File: src/rtl/snoop_pkg.sv
// Shared encodings for the snooping MSI cache node: line states, bus commands, controller states.
package snoop_pkg;

    typedef enum logic [1:0] {
        MSI_I = 2'b00,
        MSI_S = 2'b01,
        MSI_M = 2'b10
    } msi_t;

    localparam logic [1:0] CMD_WB    = 2'b00;
    localparam logic [1:0] CMD_RMISS = 2'b01;
    localparam logic [1:0] CMD_WMISS = 2'b10;
    localparam logic [1:0] CMD_INV   = 2'b11;

    typedef enum logic [2:0] {
        IDLE,
        LOOKUP,
        WB_VICTIM,
        MISS_REQ,
        WAIT_FILL,
        INV_REQ,
        FINISH
    } state_t;

endpackage

File: src/rtl/cache_line_array.sv
// Direct-mapped line storage: two combinational read ports, one local write port and
// one snoop state-update port; the snoop update wins when both target the same line.
module cache_line_array
    import snoop_pkg::*;
#(
    parameter  int ADDR_W = 3,
    parameter  int DATA_W = 4,
    parameter  int LINES  = 2,
    localparam int IDX_W  = $clog2(LINES)
) (
    input  logic              clock,
    input  logic              reset,
    input  logic [IDX_W-1:0]  lk_idx,
    output logic [1:0]        lk_state,
    output logic [ADDR_W-1:0] lk_tag,
    output logic [DATA_W-1:0] lk_data,
    input  logic [IDX_W-1:0]  sn_idx,
    output logic [1:0]        sn_state,
    output logic [ADDR_W-1:0] sn_tag,
    output logic [DATA_W-1:0] sn_data,
    input  logic              wr_en,
    input  logic [IDX_W-1:0]  wr_idx,
    input  logic [1:0]        wr_state,
    input  logic [ADDR_W-1:0] wr_tag,
    input  logic [DATA_W-1:0] wr_data,
    input  logic              sn_upd,
    input  logic [1:0]        sn_upd_state
);

    logic [1:0]        st_q  [LINES];
    logic [ADDR_W-1:0] tag_q [LINES];
    logic [DATA_W-1:0] dat_q [LINES];

    assign lk_state = st_q[lk_idx];
    assign lk_tag   = tag_q[lk_idx];
    assign lk_data  = dat_q[lk_idx];
    assign sn_state = st_q[sn_idx];
    assign sn_tag   = tag_q[sn_idx];
    assign sn_data  = dat_q[sn_idx];

    always_ff @(posedge clock) begin
        if (reset) begin
            for (int i = 0; i < LINES; i++) begin
                st_q[i]  <= MSI_I;
                tag_q[i] <= '0;
                dat_q[i] <= '0;
            end
        end else begin
            if (wr_en && !(sn_upd && sn_idx == wr_idx)) begin
                st_q[wr_idx]  <= wr_state;
                tag_q[wr_idx] <= wr_tag;
                dat_q[wr_idx] <= wr_data;
            end
            if (sn_upd)
                st_q[sn_idx] <= sn_upd_state;
        end
    end

endmodule

File: src/rtl/snoop_cache_node.sv
// One node of a snooping MSI cache: serves local read/write requests over a shared bus
// and reacts to other nodes' bus traffic in every controller state.
module snoop_cache_node
    import snoop_pkg::*;
#(
    parameter int ADDR_W = 3,
    parameter int DATA_W = 4,
    parameter int LINES  = 2
) (
    input  logic              clock,
    input  logic              reset,
    input  logic              execute_instruction,
    input  logic              instruction,
    input  logic [ADDR_W-1:0] address,
    input  logic [DATA_W-1:0] data_in,
    output logic [DATA_W-1:0] data_out,
    output logic              done,
    output logic              bus_out_valid,
    output logic [1:0]        bus_out_cmd,
    output logic [ADDR_W-1:0] bus_out_addr,
    output logic [DATA_W-1:0] bus_out_data,
    input  logic              bus_in_valid,
    input  logic [1:0]        bus_in_cmd,
    input  logic [ADDR_W-1:0] bus_in_addr,
    input  logic [DATA_W-1:0] bus_in_data,
    input  logic              bus_in_reply,
    output logic              snoop_wb,
    output logic [ADDR_W-1:0] snoop_wb_addr,
    output logic [DATA_W-1:0] snoop_wb_data
);

    localparam int IDX_W = $clog2(LINES);

    state_t state, state_n;

    logic              req_wr;
    logic [ADDR_W-1:0] req_addr;
    logic [DATA_W-1:0] req_data;

    logic [IDX_W-1:0]  idx, sn_idx;
    logic [1:0]        lk_state, sn_state;
    logic [ADDR_W-1:0] lk_tag, sn_tag;
    logic [DATA_W-1:0] lk_data, sn_data;

    logic              wr_en;
    logic [1:0]        wr_state;
    logic [ADDR_W-1:0] wr_tag;
    logic [DATA_W-1:0] wr_data;

    logic              snoop_act, sn_hit, sn_upd, sn_wb, lk_hit, lk_stall;
    logic [1:0]        sn_new;

    assign idx    = req_addr[IDX_W-1:0];
    assign sn_idx = bus_in_addr[IDX_W-1:0];

    cache_line_array #(.ADDR_W(ADDR_W), .DATA_W(DATA_W), .LINES(LINES)) u_lines (
        .clock       (clock),
        .reset       (reset),
        .lk_idx      (idx),
        .lk_state    (lk_state),
        .lk_tag      (lk_tag),
        .lk_data     (lk_data),
        .sn_idx      (sn_idx),
        .sn_state    (sn_state),
        .sn_tag      (sn_tag),
        .sn_data     (sn_data),
        .wr_en       (wr_en),
        .wr_idx      (idx),
        .wr_state    (wr_state),
        .wr_tag      (wr_tag),
        .wr_data     (wr_data),
        .sn_upd      (sn_upd),
        .sn_upd_state(sn_new)
    );

    // Fill replies are not snooped; they only complete our own outstanding read miss.
    assign snoop_act = bus_in_valid && !bus_in_reply;
    assign sn_hit    = snoop_act && sn_state != MSI_I && sn_tag == bus_in_addr;
    assign lk_hit    = lk_state != MSI_I && lk_tag == req_addr;
    assign lk_stall  = snoop_act && sn_idx == idx;

    always_comb begin
        sn_upd = 1'b0;
        sn_new = MSI_I;
        sn_wb  = 1'b0;
        if (sn_hit) begin
            case (bus_in_cmd)
                CMD_RMISS: if (sn_state == MSI_M) begin
                    sn_upd = 1'b1; sn_new = MSI_S; sn_wb = 1'b1;
                end
                CMD_WMISS: begin
                    sn_upd = 1'b1;
                    sn_wb  = (sn_state == MSI_M);
                end
                CMD_INV: sn_upd = (sn_state == MSI_S);
                default: ;
            endcase
        end
    end

    // A miss invalidates the victim at lookup time, so no snoop can touch this index
    // again until our own fill or write-miss lands there.
    always_comb begin
        state_n  = state;
        wr_en    = 1'b0;
        wr_state = MSI_I;
        wr_tag   = req_addr;
        wr_data  = req_data;
        case (state)
            IDLE:      if (execute_instruction && done) state_n = LOOKUP;
            LOOKUP: if (!lk_stall) begin
                if (lk_hit) begin
                    if (!req_wr)
                        state_n = FINISH;
                    else if (lk_state == MSI_M) begin
                        wr_en = 1'b1; wr_state = MSI_M; state_n = FINISH;
                    end else
                        state_n = INV_REQ;
                end else begin
                    wr_en   = 1'b1;
                    wr_tag  = lk_tag;
                    wr_data = lk_data;
                    state_n = (lk_state == MSI_M) ? WB_VICTIM : MISS_REQ;
                end
            end
            WB_VICTIM: state_n = MISS_REQ;
            MISS_REQ: begin
                if (req_wr) begin
                    wr_en = 1'b1; wr_state = MSI_M; state_n = FINISH;
                end else
                    state_n = WAIT_FILL;
            end
            WAIT_FILL: if (bus_in_reply && bus_in_addr == req_addr) begin
                wr_en = 1'b1; wr_state = MSI_S; wr_data = bus_in_data; state_n = FINISH;
            end
            INV_REQ: begin
                if (sn_upd && sn_idx == idx)
                    state_n = MISS_REQ;
                else begin
                    wr_en = 1'b1; wr_state = MSI_M; state_n = FINISH;
                end
            end
            FINISH:    state_n = IDLE;
            default:   state_n = IDLE;
        endcase
    end

    always_ff @(posedge clock) begin
        if (reset) begin
            state         <= IDLE;
            done          <= 1'b1;
            data_out      <= '0;
            req_wr        <= 1'b0;
            req_addr      <= '0;
            req_data      <= '0;
            bus_out_valid <= 1'b0;
            bus_out_cmd   <= '0;
            bus_out_addr  <= '0;
            bus_out_data  <= '0;
            snoop_wb      <= 1'b0;
            snoop_wb_addr <= '0;
            snoop_wb_data <= '0;
        end else begin
            state <= state_n;
            if (state == IDLE && state_n == LOOKUP) begin
                req_wr   <= instruction;
                req_addr <= address;
                req_data <= data_in;
                done     <= 1'b0;
            end
            if (state == FINISH)
                done <= 1'b1;
            if (state_n == FINISH && state != FINISH)
                data_out <= (state == WAIT_FILL) ? bus_in_data : (req_wr ? req_data : lk_data);

            // Bus messages are one-cycle pulses raised on entry to an emitting state.
            bus_out_valid <= 1'b0;
            bus_out_cmd   <= '0;
            bus_out_addr  <= '0;
            bus_out_data  <= '0;
            if (state_n != state) begin
                case (state_n)
                    WB_VICTIM: begin
                        bus_out_valid <= 1'b1;
                        bus_out_cmd   <= CMD_WB;
                        bus_out_addr  <= lk_tag;
                        bus_out_data  <= lk_data;
                    end
                    MISS_REQ: begin
                        bus_out_valid <= 1'b1;
                        bus_out_cmd   <= req_wr ? CMD_WMISS : CMD_RMISS;
                        bus_out_addr  <= req_addr;
                        bus_out_data  <= req_wr ? req_data : '0;
                    end
                    INV_REQ: begin
                        bus_out_valid <= 1'b1;
                        bus_out_cmd   <= CMD_INV;
                        bus_out_addr  <= req_addr;
                    end
                    default: ;
                endcase
            end

            snoop_wb <= sn_wb;
            if (sn_wb) begin
                snoop_wb_addr <= sn_tag;
                snoop_wb_data <= sn_data;
            end
        end
    end

endmodule

File: config.mk
export PLATFORM = ihp-sg13g2
export DESIGN_NAME = snoop_cache_node
export DESIGN_NICKNAME = d
export VERILOG_FILES = /design/src/rtl/snoop_pkg.sv /design/src/rtl/cache_line_array.sv /design/src/rtl/snoop_cache_node.sv
export SDC_FILE = /design/constraint.sdc
export NUM_CORES = 1
export LEC_CHECK = 0
export BUFFER_PORTS_ARGS = -buffer_cell sg13g2_buf_2
export CORE_MARGIN = 30
export CORE_UTILIZATION = 50
export CTS_CLUSTER_DIAMETER = 80
export DETAILED_ROUTE_END_ITERATION = 12
export GPL_TIMING_DRIVEN = 1
export PLACE_DENSITY = 0.78
export SETUP_SLACK_MARGIN = 0.3
export SYNTH_ARGS = -nofsm -noshare
export SYNTH_HDL_FRONTEND = slang
export SYNTH_SLANG_ARGS = --single-unit
File: constraint.sdc
create_clock -name clock -period 2.2 [get_ports clock]
set_input_delay 0.33 -clock clock [delete_from_list [all_inputs] [get_ports clock]]
set_output_delay 0.33 -clock clock [all_outputs]
set_load 0.03 [all_outputs]
==> impl_metrics.xml, run 1 <==
<?xml version="1.0" encoding="UTF-8"?>
<metrics>
  <group name="timing">
    <metric name="timing.final.ws_setup" unit="ns">0.373</metric>
    <metric name="finalHoldViolations" unit="">0</metric>
    <metric name="setup_repair_after_global_routing_missed_its_margin" unit="">no</metric>
    <metric name="timing.slew.headroom" unit="%">86.7</metric>
    <metric name="timing_worst_slew_pin_value" unit="ns">0.333</metric>
    <metric name="layout_worst_path_cycle_share" unit="%">83.0</metric>
    <metric name="fmax" unit="MHz">547</metric>
    <metric name="period_needed" unit="ns">1.83</metric>
    <metric name="timing.final.max_slew_violations" unit="">0</metric>
    <metric name="fin_tns_setup" unit="ns">0</metric>
    <metric name="clock_skew" unit="ns">0.00930</metric>
    <metric name="finalSetupViolations" unit="">0</metric>
    <metric name="drv_fanout" unit="">0</metric>
  </group>
  <group name="clock_tree">
    <metric name="clk_path_buf_depth" unit="">2</metric>
    <metric name="tritoncts_clock_tree" unit="">built</metric>
    <metric name="cts_root_buffer" unit="">buf_4</metric>
    <metric name="clock_latency" unit="ns">0.23</metric>
    <metric name="cts-buffers-inserted" unit="">9</metric>
    <metric name="postCtsHoldBufs" unit="">0</metric>
    <metric name="worst_setup_hold_path_clk_slew" unit="ns">0.05</metric>
    <metric name="clock_tree.htree_level_count" unit="">3</metric>
    <metric name="numClockSinks" unit="">53</metric>
  </group>
  <group name="final_layout">
    <metric name="layout.core_utilization" unit="%">59.2</metric>
    <metric name="nets" unit="">506</metric>
    <metric name="finalInstanceArea" unit="sq um">6680</metric>
    <metric name="final-instance-count-excl-fill" unit="">485</metric>
    <metric name="fillerInstances" unit="">653</metric>
    <metric name="layout_commonest_cell" unit="">tiehi</metric>
    <metric name="drive_above_1_share" unit="%">11.5</metric>
    <metric name="antenna_cells_inserted" unit="">0</metric>
    <metric name="combined_area_of_the_multi_input_logic_cells" unit="sq um">2830</metric>
    <metric name="area.growth.synth_to_final" unit="%">16.6</metric>
    <metric name="final-seq-area" unit="sq um">2600</metric>
    <metric name="layout.cells.most_common_list" unit="">tiehi (53), dfrbpq_1 (52), buf_2 (46), o21ai_1 (33), a21oi_1 (31)</metric>
  </group>
  <group name="floorplanning">
    <metric name="die_y" unit="um">167</metric>
    <metric name="start_util" unit="%">50.8</metric>
    <metric name="core_region_area" unit="sq um">11300</metric>
    <metric name="die_width" unit="um">167</metric>
    <metric name="die_area" unit="sq um">27900</metric>
    <metric name="row_count" unit="">28</metric>
    <metric name="design.portCount" unit="">45</metric>
    <metric name="num_tap_cells" unit="">0</metric>
  </group>
  <group name="yosys">
    <metric name="synth_seq_area_share" unit="%">45.3</metric>
    <metric name="synth.distinct_cells" unit="">30</metric>
    <metric name="ys_ff_latch" unit="">53</metric>
    <metric name="syn_avg_cell_area" unit="sq um">15.5</metric>
    <metric name="synthesis.area" unit="sq um">5730</metric>
    <metric name="ys.flop_type" unit="">dfrbpq_1</metric>
    <metric name="yosysWarningCount" unit="">1</metric>
    <metric name="postSynthCellCount" unit="">369</metric>
  </group>
  <group name="setup_path">
    <metric name="critical_path.endpoint_type" unit="">flip-flop</metric>
    <metric name="cp-start-kind" unit="">primary input</metric>
    <metric name="worst-setup-path-type" unit="">primary input to flip-flop</metric>
    <metric name="path_max_fanout" unit="">8</metric>
    <metric name="arrival" unit="ns">1.92</metric>
    <metric name="critical_path_data_required_time" unit="ns">2.30</metric>
  </group>
  <group name="global_routing">
    <metric name="first_pass_grt_wire_length" unit="um">17800</metric>
    <metric name="grt_antenna_before_repair" unit="">0</metric>
    <metric name="groute.layer.metal2.usage" unit="%">13.8</metric>
    <metric name="global_route.usage.metal4" unit="%">0.0159</metric>
    <metric name="grt-busiest-layer" unit="">Metal2</metric>
    <metric name="grt_start_max_net_pins" unit="">9</metric>
    <metric name="first_global_vias" unit="">2741</metric>
    <metric name="globalRouteOverflowTotal" unit="">0</metric>
    <metric name="global_route.usage.total" unit="%">5.48</metric>
    <metric name="grt.metal3_usage" unit="%">8.69</metric>
  </group>
  <group name="route">
    <metric name="drt.antenna.violating_nets" unit="">0</metric>
    <metric name="drt-wirelength-per-cell" unit="um">24.0</metric>
    <metric name="routed-via-count" unit="">2802</metric>
    <metric name="route.detailed.vias_per_inst" unit="">5.78</metric>
    <metric name="routed_wirelength" unit="um">11600</metric>
    <metric name="detailedRoute.firstIterationViolations" unit="">194</metric>
    <metric name="post-route-drc-count" unit="">0</metric>
    <metric name="length_of_the_first_detailed_routing_pass_in_iterations" unit="">4</metric>
  </group>
  <group name="place">
    <metric name="placed_cells_incl_taps" unit="">467</metric>
    <metric name="detailedPlace.worstSlack" unit="ns">0.113</metric>
    <metric name="port_buffers" unit="">44</metric>
    <metric name="placedInstanceArea" unit="sq um">6480</metric>
    <metric name="dp_hpwl" unit="um">9470</metric>
    <metric name="gp_congestion" unit="">0.512</metric>
  </group>
  <group name="pwr">
    <metric name="pwr_density_cell" unit="nW/um^2">367</metric>
    <metric name="power.static_leakage" unit="nW">307</metric>
    <metric name="vdd_drop_max" unit="uV">4660</metric>
  </group>
  <group name="flow_run">
    <metric name="cap_viol_max_count" unit="">0</metric>
  </group>
  <group name="min_path">
    <metric name="hold_class" unit="">primary input to flip-flop</metric>
  </group>
  <group name="outcome">
    <metric name="run_status" unit="">completed</metric>
  </group>
</metrics>
## power breakdown
group	switching (mW)	total (mW)	internal, mW
Clock	0.206	0.361	0.155
Combinational	0.369	0.624	0.254
Sequential	0.0520	1.46	1.41
## cells in the mapped netlist, types with 5 or more instances
library cell / count / share of area [%]
nand4_1: 5 / 0.95
nor2b_1: 28 / 4.4
dfrbpq_1: 53 / 45
xnor2_1: 6 / 1.5
nor3_1: 10 / 1.6
a21oi_1: 31 / 4.9
a22oi_1: 7 / 1.3
buf_1: 15 / 1.9
or2_1: 8 / 1.3
inv_1: 17 / 1.6
mux2_1: 30 / 9.5
nor2_1: 20 / 2.5
o21ai_1: 33 / 5.2
and2_1: 10 / 1.6
nand3_1: 14 / 2.2
nand2b_1: 21 / 3.3
nand2_1: 30 / 3.8
## state kept, by name, indices dropped and copies added (netlist names), named ones only
name           count
u_lines.tag_q      6
u_lines.dat_q      8
req_data           4
done               1
snoop_wb           1
data_out           4
req_wr             1
bus_out_data       4
u_lines.st_q       4
bus_out_valid      1
bus_out_cmd        2
snoop_wb_addr      3
state              3
snoop_wb_data      4
req_addr           3
bus_out_addr       3
## kinds of logic after synthesis
| kind of cell | count (synthesis) | synth area share, % |
|---|---|---|
| and+or+nand+nor | 161 | 25.0 |
| xor gates and xnor gates | 9 | 2.28 |
| other | 1 | 0.127 |
| DFF | 53 | 45.3 |
| AOI/OAI and AO/OA | 76 | 12.7 |
| buffers and inverters | 39 | 5.07 |
| muxes | 30 | 9.50 |
## worst paths after layout
| kind | start | slack, ns | end | depth (start not counted) |
|---|---|---|---|---|
| worst min register to register | data_out[3]$_SDFFE_PP0P_ | 0.29 | data_out[3]$_SDFFE_PP0P_ | 2 |
| worst max register to register | flip-flop | 0.41 | u_lines.dat_q[0][2]$_SDFFCE_PN0P_ | 7 |
| worst max-delay path | bus_in_addr[0] | 0.37 | bus_out_data[0]$_SDFF_PP0_ | 10 |
| worst min-delay path | instruction | 0.26 | req_wr$_SDFFE_PP0P_ | 3 |
## through the flow
step / power [mW] / hold WS, ns
after global routing: 2.56 / 0.248
after global placement: 2.06 / 0.279
after floorplan: 1.93 / 0.288
after detailed placement: 2.08 / 0.283
after CTS: 2.43 / 0.248
final: 2.45 / 0.265
## metal layers
layer   up-vias  wire length, um
Metal4        0              581
Metal3      102             4970
Metal5        -                0
Metal1     1477                -
Metal2     1223             6090
## critical path, stage by stage
cell and delay (ns):
buf_2 0.10, buf_1 0.17, and2_1 0.13, a22oi_1 0.09, or3_1 0.22, or3_1 0.20, o21ai_1 0.24, buf_1 0.20
nand3_1 0.12, a21oi_1 0.10
## final cells by class
class                      count  share of cell area [%]
multi-input combinational    276                    42.4
sequential                    53                    38.9
timing repair buffer          74                    9.29
tie                           53                    5.76
clock buffer                   9                    1.96
inverter                      17                    1.39
clock inverter                 3                   0.245
## timing repair
| item | in CTS | in global routing |
|---|---|---|
| gates resized for setup | 0 | 1 |
| setup endpoints to repair | 6 | 20 |
| setup buffers | 1 | 5 |
| pin swaps | 1 | 3 |
(Power assumes the default switching activity.)
==> run 2: changes to the inputs <==
- clock period: 2.2 -> 1.7 ns (I/O delays scaled with it)
==> impl_metrics.xml, run 2 (synthesis gave the netlist of run 1 again) <==
<?xml version="1.0" encoding="UTF-8"?>
<metrics>
  <group name="timing">
    <metric name="drv_fanout" unit="">0</metric>
    <metric name="timing.slew.headroom" unit="%">87.1</metric>
    <metric name="setup_repair_after_global_routing_missed_its_margin" unit="">yes</metric>
    <metric name="fmax" unit="MHz">622</metric>
    <metric name="timing_worst_slew_pin_value" unit="ns">0.323</metric>
    <metric name="period_needed" unit="ns">1.61</metric>
    <metric name="timing.final.max_slew_violations" unit="">0</metric>
    <metric name="finalSetupViolations" unit="">0</metric>
    <metric name="finalHoldViolations" unit="">0</metric>
    <metric name="layout_worst_path_cycle_share" unit="%">94.6</metric>
    <metric name="clock_skew" unit="ns">0.00668</metric>
  </group>
  <group name="final_layout">
    <metric name="flip_flop_count_of_the_largest_register_after_layout" unit="">8</metric>
    <metric name="area.growth.synth_to_final" unit="%">24.5</metric>
    <metric name="layout_commonest_cell" unit="">buf_2</metric>
    <metric name="drive_above_1_share" unit="%">16.3</metric>
    <metric name="antenna_cells_inserted" unit="">0</metric>
    <metric name="max_flop_register" unit="">u_lines.dat_q</metric>
    <metric name="layout.core_utilization" unit="%">63.2</metric>
    <metric name="largestRegisters" unit="">u_lines.dat_q (8), u_lines.tag_q (6)</metric>
    <metric name="final-instance-count-excl-fill" unit="">527</metric>
    <metric name="nets" unit="">544</metric>
    <metric name="layout.cells.most_common_list" unit="">buf_2 (57), tiehi (53), buf_1 (53), dfrbpq_1 (46), o21ai_1 (33)</metric>
  </group>
  <group name="pwr">
    <metric name="power.static_leakage" unit="nW">288</metric>
    <metric name="pwr_density_cell" unit="nW/um^2">477</metric>
    <metric name="fin_total_pwr" unit="mW">3.40</metric>
    <metric name="vdd_drop_max" unit="uV">4320</metric>
  </group>
  <group name="clock_tree">
    <metric name="cts-buffers-inserted" unit="">9</metric>
    <metric name="clock_latency" unit="ns">0.23</metric>
    <metric name="cts_root_buffer" unit="">buf_4</metric>
    <metric name="clock_tree.htree_level_count" unit="">3</metric>
    <metric name="worst_setup_hold_path_clk_slew" unit="ns">0.05</metric>
    <metric name="numClockSinks" unit="">53</metric>
    <metric name="tritoncts_clock_tree" unit="">built</metric>
    <metric name="postCtsHoldBufs" unit="">0</metric>
    <metric name="clk_path_buf_depth" unit="">2</metric>
  </group>
  <group name="floorplanning">
    <metric name="row_count" unit="">28</metric>
    <metric name="die_width" unit="um">167</metric>
    <metric name="die_area" unit="sq um">27900</metric>
    <metric name="start_util" unit="%">50.8</metric>
    <metric name="die_y" unit="um">167</metric>
    <metric name="core_region_area" unit="sq um">11300</metric>
    <metric name="num_tap_cells" unit="">0</metric>
    <metric name="design.portCount" unit="">45</metric>
  </group>
  <group name="route">
    <metric name="routed-via-count" unit="">2937</metric>
    <metric name="length_of_the_first_detailed_routing_pass_in_iterations" unit="">4</metric>
    <metric name="post-route-drc-count" unit="">0</metric>
    <metric name="routed_wirelength" unit="um">12000</metric>
    <metric name="route.detailed.vias_per_inst" unit="">5.57</metric>
    <metric name="drt-wirelength-per-cell" unit="um">22.8</metric>
    <metric name="detailedRoute.firstIterationViolations" unit="">197</metric>
    <metric name="drt.antenna.violating_nets" unit="">0</metric>
  </group>
  <group name="place">
    <metric name="dp_hpwl" unit="um">9470</metric>
    <metric name="gp_congestion" unit="">0.512</metric>
    <metric name="port_buffers" unit="">44</metric>
    <metric name="placed_cells_incl_taps" unit="">477</metric>
  </group>
  <group name="setup_path">
    <metric name="cp-start-kind" unit="">flip-flop</metric>
    <metric name="path_max_fanout" unit="">5</metric>
    <metric name="worstRegToRegCells" unit="">9</metric>
    <metric name="critical_path_data_required_time" unit="ns">1.80</metric>
    <metric name="worst-setup-path-type" unit="">flip-flop to flip-flop</metric>
    <metric name="ff2ff_setup_slack" unit="ns">0.09</metric>
    <metric name="arrival" unit="ns">1.71</metric>
    <metric name="critical_path.endpoint_type" unit="">flip-flop</metric>
  </group>
  <group name="global_routing">
    <metric name="globalRouteOverflowTotal" unit="">0</metric>
    <metric name="first_global_vias" unit="">2902</metric>
    <metric name="grt_antenna_before_repair" unit="">0</metric>
    <metric name="first_pass_grt_wire_length" unit="um">18300</metric>
    <metric name="global_route.usage.total" unit="%">5.67</metric>
    <metric name="grt_start_max_net_pins" unit="">9</metric>
  </group>
  <group name="flow_run">
    <metric name="cap_viol_max_count" unit="">0</metric>
  </group>
  <group name="min_path">
    <metric name="hold_class" unit="">primary input to flip-flop</metric>
    <metric name="hold_path_depth" unit="">3</metric>
  </group>
  <group name="outcome">
    <metric name="run_status" unit="">completed</metric>
  </group>
</metrics>
[run 2: cell count changes in the layout (fill, tap and decap cells not counted), sizes merged]
cell	delta
buf	+42
[run 2: routing by layer]
| metal | up-vias | track usage, % | wire length (um) |
|---|---|---|---|
| Metal5 | - | 0 | 25 |
| Metal3 | 104 | 8.74 | 5070 |
| Metal2 | 1272 | 14.6 | 6250 |
| Metal4 | 3 | 0 | 680 |
| Metal1 | 1558 | - | - |
[run 2: layout make-up]
| type | instances | area (sq um) |
|---|---|---|
| fill | 613 | 4150 |
| tie | 53 | 385 |
| multi-input combinational | 276 | 2870 |
| timing repair buffer | 112 | 996 |
| clock buffer | 13 | 160 |
| clock inverter | 3 | 16.3 |
| sequential | 53 | 2610 |
| inverter | 17 | 98.0 |
[run 2: through the flow]
step | cell area [sq um] | setup slack [ns] | hold WS, ns | TNS, ns
5_1_grt | 7130 | 0.0172 | 0.167 | 0
4_1_cts | 7020 | 0.175 | 0.181 | 0
6_report | 7130 | 0.0923 | 0.193 | 0
2_1_floorplan | 6150 | 0.200 | 0.288 | 0
3_5_place_dp | 6560 | -0.0417 | 0.288 | -0.188
3_3_place_gp | 6560 | 0.00953 | 0.283 | 0
[run 2: worst max-delay path, cell delays in order, from the launching register on]
cell and delay, ns:
dfrbpq_2 0.23, mux2_1 0.20, xnor2_1 0.15, buf_1 0.11, nand4_1 0.12, a221oi_1 0.18
o21ai_1 0.09, buf_2 0.09, or4_1 0.19, o21ai_1 0.11
[run 2: timing repair]
item | 4_1_cts | 5_1_grt
pin swaps | 12 | 6
gates cloned | 0 | 0
setup buffers | 25 | 9
setup endpoints to repair | 40 | 42
resized for setup | 24 | 8
[run 2: power by group]
group | total (mW) | switching [mW] | internal, mW
sequential | 1.90 | 0.0676 | 1.83
clock | 0.496 | 0.269 | 0.227
combinational | 1.01 | 0.539 | 0.473
[run 2: final timing paths]
check | startpoint | endpoint
hold / removal | data_in[3] | req_data[3]$_SDFFE_PP0P_
setup reg to reg | flip-flop | bus_out_addr[1]$_SDFF_PP0_
setup / recovery | flip-flop | bus_out_addr[1]$_SDFF_PP0_
hold reg to reg | data_out[2]$_SDFFE_PP0P_ | data_out[2]$_SDFFE_PP0P_
==> run 3: changes to the inputs <==
- ABC_AREA: unset -> 1
- CORE_UTILIZATION: 50 -> 58
- PLACE_DENSITY: 0.78 -> 0.88
==> impl_metrics.xml, run 3 <==
<?xml version="1.0" encoding="UTF-8"?>
<metrics>
  <group name="floorplanning">
    <metric name="start_util" unit="%">60.4</metric>
    <metric name="row_count" unit="">25</metric>
    <metric name="die_width" unit="um">158</metric>
    <metric name="core_region_area" unit="sq um">9250</metric>
    <metric name="design.portCount" unit="">45</metric>
    <metric name="die_area" unit="sq um">25000</metric>
    <metric name="die_y" unit="um">158</metric>
    <metric name="num_tap_cells" unit="">0</metric>
  </group>
  <group name="yosys">
    <metric name="yosysWarningCount" unit="">1</metric>
    <metric name="ys.flop_type" unit="">dfrbpq_1</metric>
    <metric name="syn_avg_cell_area" unit="sq um">13.5</metric>
    <metric name="post-synth-top-area-cell" unit="">dfrbpq_1</metric>
    <metric name="synth_seq_area_share" unit="%">46.4</metric>
    <metric name="proportion_of_netlist_area_held_by_the_largest_area_contributor" unit="%">46.4</metric>
    <metric name="synth.area.top_cells" unit="">dfrbpq_1 (46%), nand2_1 (9.3%), o21ai_1 (8.3%), nor2_1 (6.9%), a21oi_1 (5.7%)</metric>
    <metric name="ys_ff_latch" unit="">53</metric>
    <metric name="synthesis.area" unit="sq um">5590</metric>
    <metric name="postSynthCellCount" unit="">415</metric>
    <metric name="post_synth_most_frequent_cells" unit="">nand2_1 (72), dfrbpq_1 (53), nor2_1 (53)</metric>
    <metric name="synth_most_common_cell" unit="">nand2_1</metric>
    <metric name="synth.distinct_cells" unit="">25</metric>
  </group>
  <group name="final_layout">
    <metric name="layout_commonest_cell" unit="">buf_2</metric>
    <metric name="flip_flop_count_of_the_largest_register_after_layout" unit="">8</metric>
    <metric name="max_flop_register" unit="">u_lines.dat_q</metric>
    <metric name="fillerInstances" unit="">352</metric>
    <metric name="final-instance-count-excl-fill" unit="">591</metric>
    <metric name="layout.cells.most_common_list" unit="">buf_2 (59), buf_1 (57), nand2_1 (56), tiehi (53), o21ai_1 (51)</metric>
    <metric name="antenna_cells_inserted" unit="">0</metric>
    <metric name="drive_above_1_share" unit="%">28.4</metric>
    <metric name="nets" unit="">612</metric>
    <metric name="area.growth.synth_to_final" unit="%">30.2</metric>
    <metric name="largestRegisters" unit="">u_lines.dat_q (8), u_lines.tag_q (6)</metric>
  </group>
  <group name="global_routing">
    <metric name="first_pass_grt_wire_length" unit="um">19500</metric>
    <metric name="first_global_vias" unit="">3077</metric>
    <metric name="grt_start_max_net_pins" unit="">9</metric>
    <metric name="grt_antenna_before_repair" unit="">0</metric>
    <metric name="global_route.usage.total" unit="%">7.07</metric>
    <metric name="globalRouteOverflowTotal" unit="">0</metric>
  </group>
  <group name="timing">
    <metric name="timing.final.max_slew_violations" unit="">0</metric>
    <metric name="timing.slew.headroom" unit="%">90.5</metric>
    <metric name="setup_repair_after_global_routing_missed_its_margin" unit="">yes</metric>
    <metric name="period_needed" unit="ns">1.83</metric>
    <metric name="timing.final.ws_setup" unit="ns">-0.126</metric>
    <metric name="clock_skew" unit="ns">0.00852</metric>
    <metric name="finalSetupViolations" unit="">27</metric>
    <metric name="timing_worst_slew_pin_value" unit="ns">0.239</metric>
    <metric name="layout_worst_path_cycle_share" unit="%">107</metric>
    <metric name="finalHoldViolations" unit="">0</metric>
    <metric name="fmax" unit="MHz">548</metric>
    <metric name="drv_fanout" unit="">0</metric>
  </group>
  <group name="route">
    <metric name="length_of_the_first_detailed_routing_pass_in_iterations" unit="">5</metric>
    <metric name="routed_wirelength" unit="um">15800</metric>
    <metric name="route.detailed.vias_per_inst" unit="">6.17</metric>
    <metric name="detailedRoute.firstIterationViolations" unit="">417</metric>
    <metric name="drt.antenna.violating_nets" unit="">0</metric>
    <metric name="post-route-drc-count" unit="">0</metric>
    <metric name="routed-via-count" unit="">3646</metric>
    <metric name="drt-wirelength-per-cell" unit="um">26.8</metric>
  </group>
  <group name="setup_path">
    <metric name="cp-start-kind" unit="">flip-flop</metric>
    <metric name="path_max_fanout" unit="">7</metric>
    <metric name="critical_path.endpoint_type" unit="">flip-flop</metric>
    <metric name="worst-setup-path-type" unit="">flip-flop to flip-flop</metric>
    <metric name="arrival" unit="ns">1.93</metric>
    <metric name="critical_path_data_required_time" unit="ns">1.81</metric>
  </group>
  <group name="clock_tree">
    <metric name="tritoncts_clock_tree" unit="">built</metric>
    <metric name="worst_setup_hold_path_clk_slew" unit="ns">0.05</metric>
    <metric name="clock_tree.htree_level_count" unit="">3</metric>
    <metric name="cts-buffers-inserted" unit="">9</metric>
    <metric name="postCtsHoldBufs" unit="">0</metric>
    <metric name="numClockSinks" unit="">53</metric>
    <metric name="cts_root_buffer" unit="">buf_4</metric>
    <metric name="clk_path_buf_depth" unit="">2</metric>
    <metric name="clock_latency" unit="ns">0.25</metric>
  </group>
  <group name="outcome">
    <metric name="violated_checks" unit="">negative setup slack</metric>
    <metric name="run_status" unit="">complete, but fails checks</metric>
  </group>
  <group name="place">
    <metric name="dp_hpwl" unit="um">9630</metric>
    <metric name="port_buffers" unit="">44</metric>
    <metric name="detailedPlace.worstSlack" unit="ns">-0.0181</metric>
    <metric name="gp_congestion" unit="">0.514</metric>
    <metric name="placed_cells_incl_taps" unit="">529</metric>
  </group>
  <group name="min_path">
    <metric name="hold_class" unit="">primary input to flip-flop</metric>
  </group>
  <group name="flow_run">
    <metric name="cap_viol_max_count" unit="">0</metric>
  </group>
  <group name="pwr">
    <metric name="power.static_leakage" unit="nW">177</metric>
    <metric name="pwr_density_cell" unit="nW/um^2">576</metric>
    <metric name="vdd_drop_max" unit="uV">14100</metric>
  </group>
</metrics>
==> run 3: cell types whose count changed in the layout (fill, tap and decap cells not counted), moves of 8 or more <==
cell / change
nand2_2: +40
inv_1: +30
mux2_1: -30
nand2_1: +26
nor2b_1: -22
nor2_2: +21
nand2b_1: -19
o21ai_1: +18
nor2_1: +16
inv_2: +8
or2_1: -8
==> run 3: critical path: stages, from the launching register on <==
cell	delay, ns
dfrbpq_2	0.26
inv_4	0.05
nand2_2	0.03
nand2_2	0.06
xnor2_1	0.10
nand2_1	0.10
nor2_2	0.12
nand2_1	0.10
nand2b_1	0.09
nand2_2	0.07
nand2_2	0.05
nand2_2	0.05
nor2b_2	0.07
nand2_1	0.07
nand3_1	0.08
buf_1	0.09
nand3_1	0.14
nor2b_1	0.13
==> run 3: repair_timing <==
item / in CTS / in global routing
setup endpoints to repair: 33 / 38
setup buffers: 31 / 19
resized for setup: 25 / 45
pin swaps: 18 / 40
==> run 3: report_power, final <==
part           switching, mW  internal [mW]  total [mW]
sequential             0.118           1.93        2.05
combinational           1.05          0.601        1.65
clock                  0.289          0.201       0.490
total                   1.46           2.73        4.19
==> run 3: area by class of cell <==
cell class | count | area, sq um | share of cell area, %
Clock buffer | 9 | 131 | 1.80
Clock inverter | 3 | 16.3 | 0.224
Timing Repair Buffer | 121 | 1050 | 14.4
Tie cell | 53 | 385 | 5.29
Multi-Input combinational cell | 295 | 2730 | 37.6
Inverter | 57 | 348 | 4.79
Sequential cell | 53 | 2610 | 35.9
==> run 3: cells by family after synthesis <==
kind of cell,count (synthesis),synth area share [%]
compound gates,87,14.2
xor+xnor,5,1.30
buf+inv,66,7.79
flops,53,46.4
other cells,1,0.130
simple gates,203,30.1
==> run 3: worst paths after layout <==
path | startpoint | endpoint | slack, ns | depth (start not counted)
max | flip-flop | bus_out_cmd[0]$_SDFF_PP0_ | -0.13 | 17
min | reset | snoop_wb$_SDFF_PP0_ | 0.18 | 2
max reg2reg | flip-flop | bus_out_cmd[0]$_SDFF_PP0_ | -0.13 | 17
min reg2reg | snoop_wb_addr[1]$_SDFFE_PP0P_ | snoop_wb_addr[1]$_SDFFE_PP0P_ | 0.30 | 2
==> run 3: per-layer routing <==
layer	wire (um)	vias up	track usage, %
Metal5	87	-	0
Metal3	6080	352	10.2
Metal4	2450	10	0.704
Metal2	7190	1624	18.4
Metal1	-	1660	-
==> run 3: stage by stage <==
| stage | cell area (sq um) | util (%) | power [mW] | hold WS (ns) | setup TNS, ns |
|---|---|---|---|---|---|
| after global placement | 6490 | 70.2 | 3.14 | 0.276 | 0 |
| after CTS | 6970 | 75.3 | 3.83 | 0.155 | 0 |
| after global routing | 7280 | 78.6 | 4.34 | 0.162 | -3.27 |
| after floorplan | 5980 | - | 2.86 | 0.273 | 0 |
| final | 7280 | 78.6 | 4.19 | 0.176 | -1.70 |
| after detailed placement | 6490 | 70.2 | 3.19 | 0.287 | -0.0379 |
